### config.mk
export PLATFORM = ihp-sg13g2
export DESIGN_NAME = rr_arbiter4
export DESIGN_NICKNAME = d
export VERILOG_FILES = /design/src/rtl/rr_arbiter4.sv
export SDC_FILE = /design/constraint.sdc
export NUM_CORES = 1
export LEC_CHECK = 0
export ABC_CLOCK_PERIOD_IN_PS = 1600
export BUFFER_PORTS_ARGS = -buffer_cell sg13g2_buf_4
export CAP_MARGIN = 10
export CORE_MARGIN = 18
export CORE_UTILIZATION = 33
export CTS_CLUSTER_DIAMETER = 80
export DETAILED_ROUTE_END_ITERATION = 8
export SYNTH_ARGS = -nofsm -noshare
export SYNTH_HDL_FRONTEND = slang
export SYNTH_SLANG_ARGS = --single-unit
### constraint.sdc
create_clock -name clk -period 1.6 [get_ports clk]
set_clock_uncertainty 0.2 [all_clocks]
set_input_delay 0.08 -clock clk [delete_from_list [all_inputs] [get_ports clk]]
set_output_delay 0.08 -clock clk [all_outputs]
set_load 0.05 [all_outputs]
### src/rtl/rr_arbiter4.sv
// Four-way round-robin arbiter with registered one-hot grant, {x,y,V} owner
// encoding, and an optional hold timeout that reclaims a stuck grant.
module rr_arbiter4 #(
    parameter int unsigned MAX_HOLD = 8,
    parameter int unsigned CW       = 4
) (
    input  logic       clk,
    input  logic       rst,
    input  logic [3:0] D,
    input  logic       done,
    output logic [3:0] grant,
    output logic       x,
    output logic       y,
    output logic       V,
    output logic       timeout
);

    localparam bit             TIMEOUT_EN = (MAX_HOLD != 0);
    localparam logic [CW-1:0]  HOLD_LAST  = CW'((MAX_HOLD == 0) ? 0 : MAX_HOLD - 1);
    localparam logic [CW-1:0]  CNT_MAX    = '1;

    typedef enum logic [1:0] {
        IDLE = 2'd0,
        BUSY = 2'd1,
        GAP  = 2'd2
    } state_t;

    state_t        state;
    logic [1:0]    ptr;
    logic [CW-1:0] cnt;
    logic [1:0]    pick;
    logic          found;

    // First requester in rotating order ptr-1, ptr-2, ptr-3, ptr (mod 4).
    always_comb begin
        pick  = 2'd0;
        found = 1'b0;
        for (int i = 1; i <= 4; i++) begin
            logic [1:0] idx;
            idx = 2'(ptr - 2'(i));
            if (!found && D[idx]) begin
                pick  = idx;
                found = 1'b1;
            end
        end
    end

    // Arbitration FSM; all outputs registered, reset drops the grant at once.
    always_ff @(posedge clk or posedge rst) begin
        if (rst) begin
            state   <= IDLE;
            grant   <= 4'b0000;
            x       <= 1'b0;
            y       <= 1'b0;
            V       <= 1'b0;
            timeout <= 1'b0;
            ptr     <= 2'd0;
            cnt     <= '0;
        end else begin
            timeout <= 1'b0;
            case (state)
                IDLE: begin
                    if (found) begin
                        grant <= 4'(4'b0001 << pick);
                        x     <= pick[1];
                        y     <= pick[0];
                        V     <= 1'b1;
                        ptr   <= pick;
                        cnt   <= '0;
                        state <= BUSY;
                    end
                end
                BUSY: begin
                    if (done || !D[ptr]) begin
                        grant <= 4'b0000;
                        x     <= 1'b0;
                        y     <= 1'b0;
                        V     <= 1'b0;
                        state <= GAP;
                    end else if (TIMEOUT_EN && (cnt == HOLD_LAST)) begin
                        grant   <= 4'b0000;
                        x       <= 1'b0;
                        y       <= 1'b0;
                        V       <= 1'b0;
                        timeout <= 1'b1;
                        state   <= GAP;
                    end else if (cnt != CNT_MAX) begin
                        cnt <= cnt + CW'(1);
                    end
                end
                GAP: begin
                    state <= IDLE;
                end
                default: begin
                    state <= IDLE;
                end
            endcase
        end
    end

endmodule

### ihp-sg13g2_excerpts/config.mk
# From ihp-sg13g2/config.mk (excerpt)
# The design's config.mk overrides what is set with ?=.
export DONT_USE_CELLS += \
sg13g2_lgcp_1 \
sg13g2_sighold \
sg13g2_slgcp_1 \
sg13g2_dfrbp_2
export IO_PLACER_V ?= Metal2
export IO_PLACER_H ?= Metal3
export MIN_ROUTING_LAYER    ?= Metal2
export MAX_ROUTING_LAYER    ?= Metal5
### ihp-sg13g2_excerpts/tech.lef
# From ihp-sg13g2/lef/sg13g2_tech.lef (excerpt)
LAYER Metal1
  TYPE ROUTING ;
  DIRECTION HORIZONTAL ;
  PITCH 0.42 ;
  WIDTH 0.16 ;
END Metal1
LAYER Metal2
  TYPE ROUTING ;
  DIRECTION VERTICAL ;
  PITCH 0.48 ;
  WIDTH 0.20 ;
END Metal2
LAYER Metal3
  TYPE ROUTING ;
  DIRECTION HORIZONTAL ;
  PITCH 0.42 ;
  WIDTH 0.20 ;
END Metal3
LAYER Metal4
  TYPE ROUTING ;
  DIRECTION VERTICAL ;
  PITCH 0.48 ;
  WIDTH 0.20 ;
END Metal4
LAYER Metal5
  TYPE ROUTING ;
  DIRECTION HORIZONTAL ;
  PITCH 0.42 ;
  WIDTH 0.20 ;
END Metal5
# From ihp-sg13g2/lef/sg13g2_stdcell.lef (excerpt)
SITE CoreSite
  CLASS CORE ;
  SIZE 0.48 BY 3.78 ;
END CoreSite
### ihp-sg13g2_excerpts/setRC.tcl
# From ihp-sg13g2/setRC.tcl (excerpt)
# kohm/um and pF/um, for estimates until the routed wires are extracted.
set_layer_rc -layer Metal2 -resistance 2.53519E-03 -capacitance 1.69121E-04
set_layer_rc -layer Metal3 -resistance 1.54329E-03 -capacitance 1.82832E-04
set_layer_rc -layer Metal4 -resistance 6.31424E-04 -capacitance 1.66454E-04
set_layer_rc -layer Metal5 -resistance 6.84051E-04 -capacitance 8.57431E-05
set_wire_rc -signal -resistance 2.07259E-03 -capacitance 1.73072E-04
set_wire_rc -clock -resistance 2.48603E-03 -capacitance 1.44812E-04
### ihp-sg13g2_excerpts/cells.lib
/* An excerpt, not the whole library; the values are those that the flow read. It holds, for a
   selection of cell families, the type with the most instances after synthesis (run 1). It also
   covers part of the worst setup path after layout (run 1). Some of that path's arcs have their
   delay table, in full. Where several tables fit an arc's edges, the slowest sets its delay; tables
   that set no delay on this path are left out. Everything else is left out. */
/* ihp-sg13g2/lib/sg13g2_stdcell_typ_1p20V_25C.lib */
library (sg13g2_stdcell_typ_1p20V_25C) {
  delay_model : table_lookup;
  capacitive_load_unit (1,pf);
  leakage_power_unit : "1pW";
  time_unit : "1ns";
  voltage_unit : "1V";
  input_threshold_pct_fall : 50;
  input_threshold_pct_rise : 50;
  nom_temperature : 25;
  nom_voltage : 1.2;
  output_threshold_pct_fall : 50;
  output_threshold_pct_rise : 50;
  slew_lower_threshold_pct_fall : 20;
  slew_lower_threshold_pct_rise : 20;
  slew_upper_threshold_pct_fall : 80;
  slew_upper_threshold_pct_rise : 80;
  operating_conditions (sg13g2_stdcell_typ_1p20V_25C) {
    process : 1;
    temperature : 25;
    voltage : 1.2;
  }
  lu_table_template (TIMING_DELAY_7x7ds1) {
    variable_1 : input_net_transition;
    variable_2 : total_output_net_capacitance;
  }
  cell (sg13g2_a21o_1) {
    area : 12.7008;
    cell_leakage_power : 158.296;
    pin (X) {
      direction : "output";
      function : "((A1*A2)+B1)";
      max_capacitance : 0.3;
      timing () {
        related_pin : "B1";
        timing_sense : positive_unate;
        timing_type : combinational;
        when : "(A1 * !A2)";
        cell_rise (TIMING_DELAY_7x7ds1) {
          index_1 ("0.0186, 0.0966, 0.174, 0.3294, 0.6408, 1.263, 2.5074");
          index_2 ("0.001, 0.0234, 0.039, 0.0648, 0.108, 0.18, 0.3");
          values ( \
            "0.0528939, 0.119182, 0.162454, 0.234033, 0.353477, 0.552233, 0.883901", \
            "0.0869486, 0.154797, 0.198204, 0.269648, 0.389098, 0.588219, 0.919637", \
            "0.1082, 0.178382, 0.221807, 0.293328, 0.412742, 0.611809, 0.94361", \
            "0.137853, 0.21279, 0.256154, 0.327663, 0.447181, 0.64617, 0.977618", \
            "0.178423, 0.263195, 0.306937, 0.377996, 0.497731, 0.696729, 1.02797", \
            "0.22932, 0.331993, 0.376173, 0.446838, 0.56613, 0.765371, 1.09687", \
            "0.294517, 0.42102, 0.470715, 0.5439, 0.663556, 0.86313, 1.19448" \
          );
        }
      }
    }
    pin (A1) {
      direction : "input";
      capacitance : 0.00271758;
      rise_capacitance : 0.00270998;
      fall_capacitance : 0.00272519;
    }
    pin (A2) {
      direction : "input";
      capacitance : 0.00280734;
      rise_capacitance : 0.00285139;
      fall_capacitance : 0.00276328;
    }
    pin (B1) {
      direction : "input";
      capacitance : 0.00263163;
      rise_capacitance : 0.00269596;
      fall_capacitance : 0.00256731;
    }
  }
  cell (sg13g2_dfrbpq_1) {
    area : 48.9888;
    cell_leakage_power : 510.516;
    pin (Q) {
      direction : "output";
      function : "IQ";
      max_capacitance : 0.3;
    }
    pin (CLK) {
      direction : "input";
      capacitance : 0.00276968;
      rise_capacitance : 0.00296935;
      fall_capacitance : 0.00253673;
    }
    pin (D) {
      direction : "input";
      capacitance : 0.00141962;
      rise_capacitance : 0.00140953;
      fall_capacitance : 0.00142972;
    }
    pin (RESET_B) {
      direction : "input";
      capacitance : 0.00508666;
      rise_capacitance : 0.00509659;
      fall_capacitance : 0.00507838;
    }
    ff (IQ,IQN) {
      clear : "RESET_B'";
      clocked_on : "CLK";
      next_state : "D";
    }
  }
  cell (sg13g2_nand2_1) {
    area : 7.2576;
    cell_leakage_power : 81.2456;
    pin (Y) {
      direction : "output";
      function : "!(A*B)";
      max_capacitance : 0.3;
    }
    pin (A) {
      direction : "input";
      capacitance : 0.00288593;
      rise_capacitance : 0.00292764;
      fall_capacitance : 0.00284422;
    }
    pin (B) {
      direction : "input";
      capacitance : 0.00297812;
      rise_capacitance : 0.00309603;
      fall_capacitance : 0.0028602;
    }
  }
  cell (sg13g2_o21ai_1) {
    area : 9.072;
    cell_leakage_power : 126.64;
    pin (Y) {
      direction : "output";
      function : "!((A1+A2)*B1)";
      max_capacitance : 0.3;
      timing () {
        related_pin : "B1";
        timing_sense : negative_unate;
        timing_type : combinational;
        when : "(!A1 * A2)";
        cell_rise (TIMING_DELAY_7x7ds1) {
          index_1 ("0.0186, 0.0966, 0.174, 0.3294, 0.6408, 1.263, 2.5074");
          index_2 ("0.001, 0.0234, 0.039, 0.0648, 0.108, 0.18, 0.3");
          values ( \
            "0.0262113, 0.103863, 0.156151, 0.242507, 0.386914, 0.627693, 1.0289", \
            "0.049992, 0.147256, 0.200681, 0.287231, 0.43188, 0.672791, 1.0747", \
            "0.0625123, 0.18345, 0.241251, 0.329751, 0.474512, 0.715363, 1.11694", \
            "0.0802571, 0.241576, 0.311932, 0.411152, 0.56194, 0.803997, 1.20556", \
            "0.103777, 0.328262, 0.421662, 0.547293, 0.722422, 0.979961, 1.38616", \
            "0.13537, 0.446501, 0.576663, 0.744918, 0.972709, 1.28196, 1.72688", \
            "0.176977, 0.604649, 0.788552, 1.02673, 1.33513, 1.7471, 2.29607" \
          );
        }
      }
    }
    pin (A1) {
      direction : "input";
      capacitance : 0.00337155;
      rise_capacitance : 0.00346418;
      fall_capacitance : 0.00327892;
    }
    pin (A2) {
      direction : "input";
      capacitance : 0.0033406;
      rise_capacitance : 0.00352754;
      fall_capacitance : 0.00315366;
    }
    pin (B1) {
      direction : "input";
      capacitance : 0.00320963;
      rise_capacitance : 0.00329962;
      fall_capacitance : 0.00311964;
    }
  }
  cell (sg13g2_or2_1) {
    area : 9.072;
    cell_leakage_power : 114.895;
    pin (X) {
      direction : "output";
      function : "(A+B)";
      max_capacitance : 0.3;
    }
    pin (A) {
      direction : "input";
      capacitance : 0.00246875;
      rise_capacitance : 0.0024593;
      fall_capacitance : 0.00247819;
    }
    pin (B) {
      direction : "input";
      capacitance : 0.00229712;
      rise_capacitance : 0.00234896;
      fall_capacitance : 0.00224527;
    }
  }
}
=== Word level (Yosys, flattened, before mapping) ===
Index checks and enable logic that the tools add are counted.

* Output and inout port bits: 8
* Flip-flop bits (word level): 16
* Bits of input ports: 7
* ROM bits: 0
* Latch bits: 0
* Memories kept: 0
* Word-level logic and storage cells: 79
* Memory bits (writable): 0

* Reduce and logical (&&, ||, !) cells: 14
* $add $sub $neg: 4
* Bitwise operators: 0
* Multiplexer cells: 40
* Equal/unequal tests: 8
* Div/mod/pow operators: 0
* $lt $le $gt $ge: 4
* Shift operators: 1
* Multipliers: 0

{| class="wikitable"
|+ Operators by type and width
! kind !! count
|-
| 4-bit two-way mux || 7
|-
| 1-bit two-way mux || 16
|-
| 4-bit one-hot mux with 2 select lines || 2
|-
| 2-bit two-way mux || 7
|-
| 2-bit by 3-bit less-than comparator with 1-bit output (second input constant) || 4
|-
| 1-bit binary-select mux with 2-bit select || 4
|-
| 2-bit inequality test (second input constant) || 4
|-
| 1-bit one-hot mux with 2 select lines || 3
|-
| 5-bit AND reduction || 1
|-
| 4-bit by 1-bit adder with 4-bit output (second input constant) || 1
|-
| 4-bit by 3-bit equality test with 1-bit output (second input constant) || 1
|-
| 1-bit logical NOT || 4
|-
| 4-bit inequality test (second input constant) || 1
|-
| 2-bit one-hot mux with 2 select lines || 1
|-
| 2-bit AND reduction || 2
|-
| 1-bit by 2-bit << shifter with 4-bit output (first input constant) || 1
|-
| 2-bit subtractor (second input constant) || 2
|-
| 1-bit logical AND || 3
|-
| 3-bit inequality test (second input constant) || 1
|-
| 3-bit AND reduction || 1
|-
| 2-bit by 1-bit equality test with 1-bit output (second input constant) || 1
|-
| 2-bit logical NOT || 1
|-
| 2-bit nonzero test || 1
|-
| 2-bit by 1-bit subtractor with 2-bit output (second input constant) || 1
|-
| 1-bit logical OR || 1
|}

=== Depth between registers and ports, before layout ===
Gate-level depths: netlist (run 1).

* Word-level depth: 16
* Gate-level depth with buffers: 5
* Depth with buffers taken out: 5

=== Least setup slack after synthesis (run 1) ===
No wires, ideal clock.

* Path type: flip-flop to flip-flop
* Start: register ptr[0]
* End: register grant[1]
* Buffers on the path: 0
* Stages on the path, launching flop included: 6
* Slack: 0.406 ns
* Library setup time: 0.119 ns
* Data arrival time: 0.875 ns
* Clock period less this slack: 1.194 ns
* Data required time: 1.281 ns
* Cells stage by stage: dfrbpq_1 mux2_1 a22oi_1 o21ai_1 and2_1 a21o_1

* Word-level cells in the longest chain between the ends: 16
* Elaborated cells on any way between the ends: 34
* Classes of those cells: add/sub (3); eq/ne (2); shift (1); mux (19); reduce/logical (9)

{| class="wikitable"
|+ Ends and longest elaborated chain
! element !! RTL line !! RTL
|-
| from (decl) || 29 || <nowiki>logic [1:0] ptr;</nowiki>
|-
| from (signal assigned) || 68 || <nowiki>ptr <= pick;</nowiki>
|-
| 2-bit by 1-bit subtractor with 2-bit output || 40 || <nowiki>idx = 2'(ptr - 2'(i));</nowiki>
|-
| 1-bit binary-select mux with 2-bit select || 41 || <nowiki>if (!found && D[idx]) begin</nowiki>
|-
| 1-bit two-way mux (not written as such) || 41 ||
|-
| 1-bit two-way mux || 41 ||
|-
| 1-bit logical NOT || 41 ||
|-
| 1-bit logical AND || 41 ||
|-
| 1-bit two-way mux || 41 ||
|-
| 1-bit logical NOT || 41 ||
|-
| 1-bit logical AND || 41 ||
|-
| 1-bit two-way mux || 41 ||
|-
| 1-bit logical NOT || 41 ||
|-
| 1-bit logical AND || 41 ||
|-
| 2-bit two-way mux || 41 ||
|-
| 1-bit by 2-bit << shifter with 4-bit output || 64 || <nowiki>grant <= 4'(4'b0001 << pick);</nowiki>
|-
| 4-bit two-way mux || 63 || <nowiki>if (found) begin</nowiki>
|-
| 4-bit one-hot mux with 2 select lines || 61 || <nowiki>case (state)</nowiki>
|-
| to (signal assigned) || 64 ||
|-
| to (decl) || 11 || <nowiki>output logic [3:0] grant,</nowiki>
|}

Several ways; a longest one is shown, not always the timed one. The select of a mux whose other input is x is not followed.
A chain may end at the register's enable or synchronous reset.

=== Worst setup path after layout (run 1) ===
* Start: input port D[3]
* End: register grant[1]

* Word-level cells in the longest chain between the ends: 15
* Elaborated cells on any way between the ends: 31
* Classes of those cells: eq/ne (2); shift (1); mux (19); reduce/logical (9)

{| class="wikitable"
|+ Ends and longest elaborated chain
! element !! RTL line !! RTL
|-
| from (decl) || 9 || <nowiki>input logic [3:0] D,</nowiki>
|-
| 1-bit binary-select mux with 2-bit select || 41 ||
|-
| 1-bit two-way mux (not written as such) || 41 ||
|-
| 1-bit two-way mux || 41 ||
|-
| 1-bit logical NOT || 41 ||
|-
| 1-bit logical AND || 41 ||
|-
| 1-bit two-way mux || 41 ||
|-
| 1-bit logical NOT || 41 ||
|-
| 1-bit logical AND || 41 ||
|-
| 1-bit two-way mux || 41 ||
|-
| 1-bit logical NOT || 41 ||
|-
| 1-bit logical AND || 41 ||
|-
| 2-bit two-way mux || 41 ||
|-
| 1-bit by 2-bit << shifter with 4-bit output || 64 ||
|-
| 4-bit two-way mux || 63 ||
|-
| 4-bit one-hot mux with 2 select lines || 61 ||
|}

Several ways; a longest one is shown, not always the timed one. The select of a mux whose other input is x is not followed.

=== Use of the excerpt's cells after synthesis (run 1) ===
{| class="wikitable"
|+ Instances and area
! library cell !! count !! area of all instances (µm²)
|-
| dfrbpq_1 || 16 || 783.8
|-
| a21o_1 || 8 || 101.6
|-
| nand2_1 || 6 || 43.5
|-
| o21ai_1 || 4 || 36.3
|-
| or2_1 || 4 || 36.3
|-
| other types (16) || 39 || 382.8
|-
| total || 77 || 1384.3
|}

=== Cell delays on the worst setup path of the routed design (run 1) ===
Extracted parasitics: loads include the wires, and delays are computed at the effective capacitance, not at the whole load.

* Path type: input port to flip-flop
* Arrival at the input port: 0.0800 ns

{| class="wikitable"
|+ Arc by arc
! library cell !! timing arc !! edge in and out !! input wire delay (ns) !! slew at the input (ns) !! fanout !! load capacitance (pF) !! arc delay (ns)
|-
| dlygate4sd3_1 || A->X || fall->fall || 0.0000 || 0.0001 || 1 || 0.0045 || 0.3609
|-
| buf_4 || A->X || fall->fall || 0.0000 || 0.0411 || 5 || 0.0198 || 0.0862
|-
| nor4_1 || B->Y || fall->rise || 0.0003 || 0.0297 || 3 || 0.0118 || 0.2430
|-
| a21oi_1 || A2->Y || rise->fall || 0.0001 || 0.2467 || 1 || 0.0048 || 0.1260
|-
| o21ai_1 || B1->Y || fall->rise || 0.0000 || 0.0742 || 7 || 0.0270 || 0.1470
|-
| and2_1 || B->X || rise->rise || 0.0005 || 0.2908 || 1 || 0.0036 || 0.1541
|-
| a21o_1 || B1->X || rise->rise || 0.0000 || 0.0352 || 1 || 0.0032 || 0.0666
|}

* Data arrival time: 1.2648 ns
* Data required time: 1.4661 ns
* Slack: 0.2013 ns

==> flow_metrics.env, run 1 <==
export IMPL_row_count=16
export IMPL_ant_nets=0
export IMPL_yosys_most_used_dff="dfrbpq_1"
export IMPL_endpoint="grant[1]$_DFFE_PP0P_"
export IMPL_p_per_area_nw_per_um2=830
export IMPL_yosysSeqAreaShare_pct=56.6
export IMPL_hold_violations=0
export IMPL_antenna_found_initial=0
export IMPL_slew_headroom_pct=88.4
export IMPL_synthCells=77
export IMPL_synth_seq_cells=16
export IMPL_grt_max_degree=8
export IMPL_grt_pass1_wl_um=3720
export IMPL_period_share_pct=87.4
export IMPL_yosysTopAreaCellShare_pct=56.6
export IMPL_cts_tree="built"
export IMPL_root_buffer="buf_2"
export IMPL_rsz0062_at_grt="false"
export IMPL_yosys_area_top_type="dfrbpq_1"
export IMPL_ys_types=21
export IMPL_period_minus_slack_ns=1.40
export IMPL_setup_worst_path_start="D[3]"
export IMPL_max_stage_delay_ns=0.36
export IMPL_clkPwrFrac_pct=10.0
export IMPL_seq_power_share_pct=56.2
export IMPL_postCtsHoldBufs=3
export IMPL_crit_path_cell_trace="dlygate4sd3_1 > buf_4 > nor4_1 > a21oi_1 > o21ai_1 > and2_1 > a21o_1"
export IMPL_gp_congestion=0.457
export IMPL_internal_power_uw=992
export IMPL_antenna_cells=0
export IMPL_cp_depth=7
export IMPL_tap_cells=0
export IMPL_fillCellCount=241
export IMPL_clockBufferDepth=2
export IMPL_crit_fanout=7
export IMPL_drv_fanout=0
export IMPL_hp_class="in -> reg"
export IMPL_critPathCaptureType="flop"
export IMPL_tightest_slew_ns=0.291
export IMPL_slew_violations=0
export IMPL_worstSetupPathType="in -> reg"
export IMPL_power_leakage_nw=146
export IMPL_h_tree_depth=2
export IMPL_max_freq_mhz=715
export IMPL_cp_slowest_cell="dlygate4sd3_1"
export IMPL_clk_latency_ns=0.18
export IMPL_die_height_um=101
export IMPL_setup_viol=0
export IMPL_drv_cap=0
export IMPL_synth_area_leaders="dfrbpq_1 (57%), a21o_1 (7.3%), mux2_1 (3.9%), a21oi_1 (3.3%), nand2b_1 (3.3%)"
export IMPL_mappedNetlistNets=84
export IMPL_routed_wl_um=2170
export IMPL_first_pass_iters=4
export IMPL_grt_pass1_vias=659
export IMPL_outcome="complete, no violations"
export IMPL_pin_count=15
export IMPL_crit_arrival_ns=1.26
export IMPL_vdd_drop_max_uv=4640
export IMPL_io_buffers=14
export IMPL_grt_util_all_layers_pct=3.52
export IMPL_stdcell_count=101
export IMPL_cts_buffers=5
export IMPL_core_um2=3890
export IMPL_cpLargestDelayFamily="buffers and inverters"
export IMPL_die_area_um2=10200
export IMPL_drt_iter0_markers=36
export IMPL_nNetsFinal=110
export IMPL_switching_share_pct=29.5
export IMPL_yosys_top_cells_count="dfrbpq_1 (16), a21o_1 (8), nand2_1 (6), a21oi_1 (5), nand2b_1 (5)"
export IMPL_overflow=0
export IMPL_path_clk_slew_ns=0.05
export IMPL_fin_setup_tns_ns=0
export IMPL_worst_r2r_setup_slack_ns=0.28
export IMPL_cts_setup_buffers=0
export IMPL_reg2reg_to="grant[1]$_DFFE_PP0P_"
export IMPL_reg2reg_from="ptr[0]$_DFFE_PP0P_"
export IMPL_initial_utilization_pct=35.6
export IMPL_drcViolationCount=0
export IMPL_startpoint_type="input pin"
export IMPL_viasPerCell=5.95
export IMPL_placedCellCount=93
export IMPL_synth_cell_area_um2=1380
export IMPL_fp_dieW_um=101
export IMPL_via_count=601
export IMPL_dp_hpwl_um=1690
export IMPL_synth_most_common_cell="dfrbpq_1"
export IMPL_critical_path_buf_inv_count=2
export IMPL_cts_sinks=16
export IMPL_power_frac_comb_pct=33.9
export IMPL_reg2reg_depth=5
export IMPL_drive_above_1_share_pct=18.8
export IMPL_yosysWarnings=1
export IMPL_syn_mean_instance_area_um2=18.0
export IMPL_syn2layout_area_growth_pct=22.5
export IMPL_p_sw_uw=416
export IMPL_wire_per_inst_um=21.5
export IMPL_cp_required_ns=1.47
export IMPL_cts_resized_gates=0
-- flip-flops by register name, summed over array words and instances (netlist names) --
register and count:
V 1, cnt 4, grant 4, ptr 2, state 2, timeout 1
x 1, y 1
-- cells in the final DEF, fill, tap and decap left out --
master	netlist	final
dfrbpq_1	16	16
buf_4	0	14
a21o_1	8	8
nand2_1	6	6
nand2b_1	5	5
a21oi_1	5	5
buf_2	0	5
nor2_1	4	4
o21ai_1	4	4
inv_1	4	4
or2_1	4	4
mux2_1	3	3
nand3_1	3	3
and2_1	3	3
nor3_1	3	3
dlygate4sd3_1	0	3
nor2b_1	2	2
buf_1	0	2
a22oi_1	1	1
nor4_1	1	1
and3_1	1	1
a221oi_1	1	1
nand3b_1	1	1
and4_1	1	1
nand4_1	1	1
-- per-layer routing --
metal	track usage (%)	wire length [µm]	part of all wire [%]
Metal5	0	0	0
Metal4	0	25	1.2
Metal3	6.00	1090	50
Metal2	8.36	1060	49
-- power groups by stage --
stage | sequential [mW] | clock, mW | combinational [mW]
final | 0.791 | 0.140 | 0.477
after global routing | 0.802 | 0.160 | 0.529
after CTS | 0.791 | 0.146 | 0.486
after detailed placement | 0.800 | 0 | 0.474
after global placement | 0.795 | 0 | 0.479
after floorplan | 0.896 | 0 | 0.219
-- cells by family after synthesis --
family | after synthesis | synth area share [%]
multiplexers | 3 | 3.93
AO/OA/AOI/OAI | 19 | 15.1
buffers and inverters | 4 | 1.57
flip-flops | 16 | 56.6
AND/OR/NAND/NOR | 35 | 22.8
-- worst min-delay path: cells and delay by family --
| family | cells | cell delay (ns) |
|---|---|---|
| buffers and inverters | 1 | 0.07 |
| and+or+nand+nor | 2 | 0.10 |
| AOI/OAI and AO/OA | 1 | 0.12 |
-- how the worst min path moves through the flow --
| stage | from | end | slack [ns] | depth (start not counted) |
|---|---|---|---|---|
| finish | done | timeout$_DFF_PP0_ | 0.03 | 4 |
| floorplan | cnt[3]$_DFFE_PP0P_ | cnt[3]$_DFFE_PP0P_ | 0.05 | 1 |
| global placement | cnt[3]$_DFFE_PP0P_ | cnt[3]$_DFFE_PP0P_ | 0.06 | 1 |
| global route | D[0] | grant[3]$_DFFE_PP0P_ | 0.05 | 4 |
| CTS | done | timeout$_DFF_PP0_ | 0.02 | 4 |
| detailed placement | cnt[3]$_DFFE_PP0P_ | cnt[3]$_DFFE_PP0P_ | 0.07 | 1 |
-- metrics by stage --
step                      power [mW]  setup WS, ns  instance area (µm²)  utilization, %  hold slack [ns]
after CTS                       1.42         0.218                 1700            43.6           0.0216
after detailed placement        1.27         0.290                 1600            41.2           0.0650
after global placement          1.27         0.304                 1600            41.2           0.0641
after floorplan                 1.12         0.406                 1380               -           0.0522
after global routing            1.49        0.0756                 1700            43.6           0.0509
final                           1.41         0.201                 1700            43.6           0.0255
-- cell type report --
class	instances	area, µm²	share of cell area (%)
clock buffers	5	45.4	2.67
inverters	4	21.8	1.28
multi-input cells	57	579	34.1
flip-flops and latches	16	784	46.2
repair buffers	19	267	15.7
No activity file was read; power rests on OpenSTA's default activity.
==> inputs of run 2 (changes only) <==
--- a/config.mk
+++ b/config.mk
@@ -5,6 +5,7 @@
 export SDC_FILE = /design/constraint.sdc
 export NUM_CORES = 1
 export LEC_CHECK = 0
+export ABC_AREA = 1
 export ABC_CLOCK_PERIOD_IN_PS = 1600
 export BUFFER_PORTS_ARGS = -buffer_cell sg13g2_buf_4
 export CAP_MARGIN = 10
==> run 2 against run 1 <==
Compared with the run above:
- clock power increased by 42%
- clock-buffer cell count did not move
- global-route usage is 0.33 points higher
- critical path depth rose by 2
- synthesized cell count rose by 83%
- register-to-register slack worse by 0.12 ns
- utilization is 3.1 points lower
- via count grew 52%
- non-clock buffer count increased by 2
- highest routed layer unchanged
==> flow_metrics.env, run 2 <==
export IMPL_rsz0062_at_grt="false"
export IMPL_period_share_pct=89.9
export IMPL_antenna_found_initial=0
export IMPL_tap_cells=0
export IMPL_crit_fanout=7
export IMPL_grt_max_degree=9
export IMPL_wire_per_inst_um=17.5
export IMPL_yosysTopAreaCellShare_pct=42.9
export IMPL_routed_wl_metal3_um=1350
export IMPL_cp_required_ns=1.45
export IMPL_metal2_length_um=1460
export IMPL_reg2reg_from="ptr[0]$_DFFE_PP0P_"
export IMPL_outcome="complete, no violations"
export IMPL_grt_pass1_wl_um=5210
export IMPL_metal4_length_um=96
export IMPL_p_per_area_nw_per_um2=907
export IMPL_synth_seq_cells=16
export IMPL_synth_cell_area_um2=1830
export IMPL_crit_path_cell_trace="buf_2 > xnor2_1 > nand2_1 > nand2_1 > nand2b_1 > nor2b_1 > nand2_1 > nand2_1 > o21ai_1"
export IMPL_period_minus_slack_ns=1.44
export IMPL_clk_latency_ns=0.18
export IMPL_drv_fanout=0
export IMPL_placedCellCount=157
export IMPL_overflow=0
export IMPL_io_buffers=14
export IMPL_busiest_layer="Metal2"
export IMPL_final_cell_mix="nand2_1 (47), buf_4 (19), dfrbpq_1 (16), nand2_2 (16), inv_1 (15)"
export IMPL_syn_mean_instance_area_um2=13.0
export IMPL_cp_common_cell="nand2_1"
export IMPL_fin_area_um2=2150
export IMPL_initial_utilization_pct=34.4
export IMPL_syn2layout_area_growth_pct=17.7
export IMPL_h_tree_depth=2
export IMPL_tightest_slew_ns=0.244
export IMPL_crit_arrival_ns=1.28
export IMPL_row_count=19
export IMPL_largestRegisters="cnt x4, grant x4"
export IMPL_first_pass_iters=4
export IMPL_mappedNetlistNets=148
export IMPL_yosys_most_used_dff="dfrbpq_1"
export IMPL_nNetsFinal=175
export IMPL_dpl_cell_area_um2=2030
export IMPL_grt_util_metal2_pct=9.30
export IMPL_cts_tree="built"
export IMPL_drv_cap=0
export IMPL_max_stage_delay_ns=0.23
export IMPL_grt_util_all_layers_pct=3.85
export IMPL_synth_area_leaders="dfrbpq_1 (43%), nand2_1 (19%), nand2_2 (9.5%), nor2_1 (4.8%), inv_1 (4.5%)"
export IMPL_root_buffer="buf_4"
export IMPL_slew_headroom_pct=90.3
export IMPL_synthCells=141
export IMPL_setup_viol=0
export IMPL_drt_iter0_markers=51
export IMPL_gp_congestion=0.458
export IMPL_cts_buffers=5
export IMPL_final_common_cell="nand2_1"
export IMPL_startpoint_type="flop"
export IMPL_dp_hpwl_um=2430
export IMPL_path_clk_slew_ns=0.04
export IMPL_cp_slowest_cell="dfrbpq_1"
export IMPL_slew_violations=0
export IMPL_use_metal4_pct=0
export IMPL_setup_worst_path_start="ptr[0]$_DFFE_PP0P_"
export IMPL_fin_setup_tns_ns=0
export IMPL_use_metal3_pct=6.45
export IMPL_routed_wl_um=2910
export IMPL_worstHoldStart="cnt[3]$_DFFE_PP0P_"
export IMPL_yosysWarnings=1
export IMPL_yosys_area_top_type="dfrbpq_1"
export IMPL_hp_class="reg -> reg"
export IMPL_grt_pass1_vias=946
export IMPL_critPathCaptureType="flop"
export IMPL_yosysSeqAreaShare_pct=42.9
export IMPL_ys_types=18
export IMPL_max_freq_mhz=695
export IMPL_pin_count=15
export IMPL_via_count=916
export IMPL_drcViolationCount=0
export IMPL_yosys_top_cells_count="nand2_1 (47), dfrbpq_1 (16), nand2_2 (16), inv_1 (15), nor2_1 (12)"
export IMPL_hold_violations=0
export IMPL_drive_above_1_share_pct=28.3
export IMPL_die_height_um=110
export IMPL_power_leakage_nw=210
export IMPL_viasPerCell=5.52
export IMPL_synth_most_common_cell="nand2_1"
export IMPL_cts_sinks=16
export IMPL_stdcell_count=166
export IMPL_antenna_cells=0
export IMPL_post_route_util_pct=40.5
export IMPL_die_area_um2=12200
export IMPL_fp_dieW_um=110
export IMPL_core_um2=5310
export IMPL_total_power_mw=1.95
export IMPL_clockBufferDepth=2
export IMPL_worstSetupPathType="reg -> reg"
export IMPL_ant_nets=0
export IMPL_vdd_drop_max_uv=9000
## run 2: changes by cell type after synthesis, moves of 4 or more
cell / change
a21oi_1: -4
nor2_2: +6
inv_1: +11
nand2_1: +41
or2_1: -4
nor2_1: +8
a21o_1: -8
nand3_1: +5
nand2_2: +16
## run 2: timing repair
item / CTS / global route
resized for setup: 0 / 0
hold buffers: 2 / 0
hold endpoints to repair: 2 / 0
setup buffers: 0 / 2
setup endpoints to repair: 0 / 2
## run 2: path summary, 6_finish.rpt
kind | endpoint | slack [ns] | depth (start not counted)
setup reg to reg | ptr[1]$_DFFE_PP0P_ | 0.16 | 9
max in group asynchronous | grant[2]$_DFFE_PP0P_ | 0.59 | 4
hold reg to reg | cnt[3]$_DFFE_PP0P_ | 0.09 | 1
min in group asynchronous | cnt[1]$_DFFE_PP0P_ | 0.30 | 3
setup / recovery | ptr[1]$_DFFE_PP0P_ | 0.16 | 9
hold / removal | cnt[3]$_DFFE_PP0P_ | 0.09 | 1
## run 2: critical path: cells and delay by family (launching register included)
| family | cells | cell delay (ns) |
|---|---|---|
| xor gates and xnor gates | 1 | 0.18 |
| buffers and inverters | 1 | 0.15 |
| AOI/OAI and AO/OA | 1 | 0.06 |
| and+or+nand+nor | 6 | 0.49 |
| DFF | 1 | 0.23 |
## run 2: kinds of logic after synthesis
family | synth area share (%)
XOR/XNOR | 0.794
AND/OR/NAND/NOR | 48.6
flip-flops | 42.9
AO/OA/AOI/OAI | 0.992
buffers and inverters | 6.75
## run 2: final cells by class
class | instances | area [µm²]
sequential | 16 | 784
inverter | 17 | 99.8
fill | 332 | 3160
multi-input combinational | 107 | 922
timing repair buffer | 21 | 274
clock buffer | 5 | 72.6
## run 2: where the power goes
part / switching (mW) / internal [mW]
logic: 0.597 / 0.357
clock network: 0.0851 / 0.114
registers: 0.0584 / 0.739
total: 0.741 / 1.21
## run 2: stage by stage
stage	hold WS [ns]	setup WS, ns
floorplan	0.0296	0.402
global placement	0.0737	0.187
detailed placement	0.0860	0.179
CTS	0.100	0.154
global route	0.113	0.00211
finish	0.0910	0.162
## run 2: routing by layer
layer | vias to the layer above | part of all wire [%]
Metal5 | - | 0
Metal4 | 0 | 3.3
Metal3 | 22 | 46
Metal2 | 402 | 50
Metal1 | 492 | -
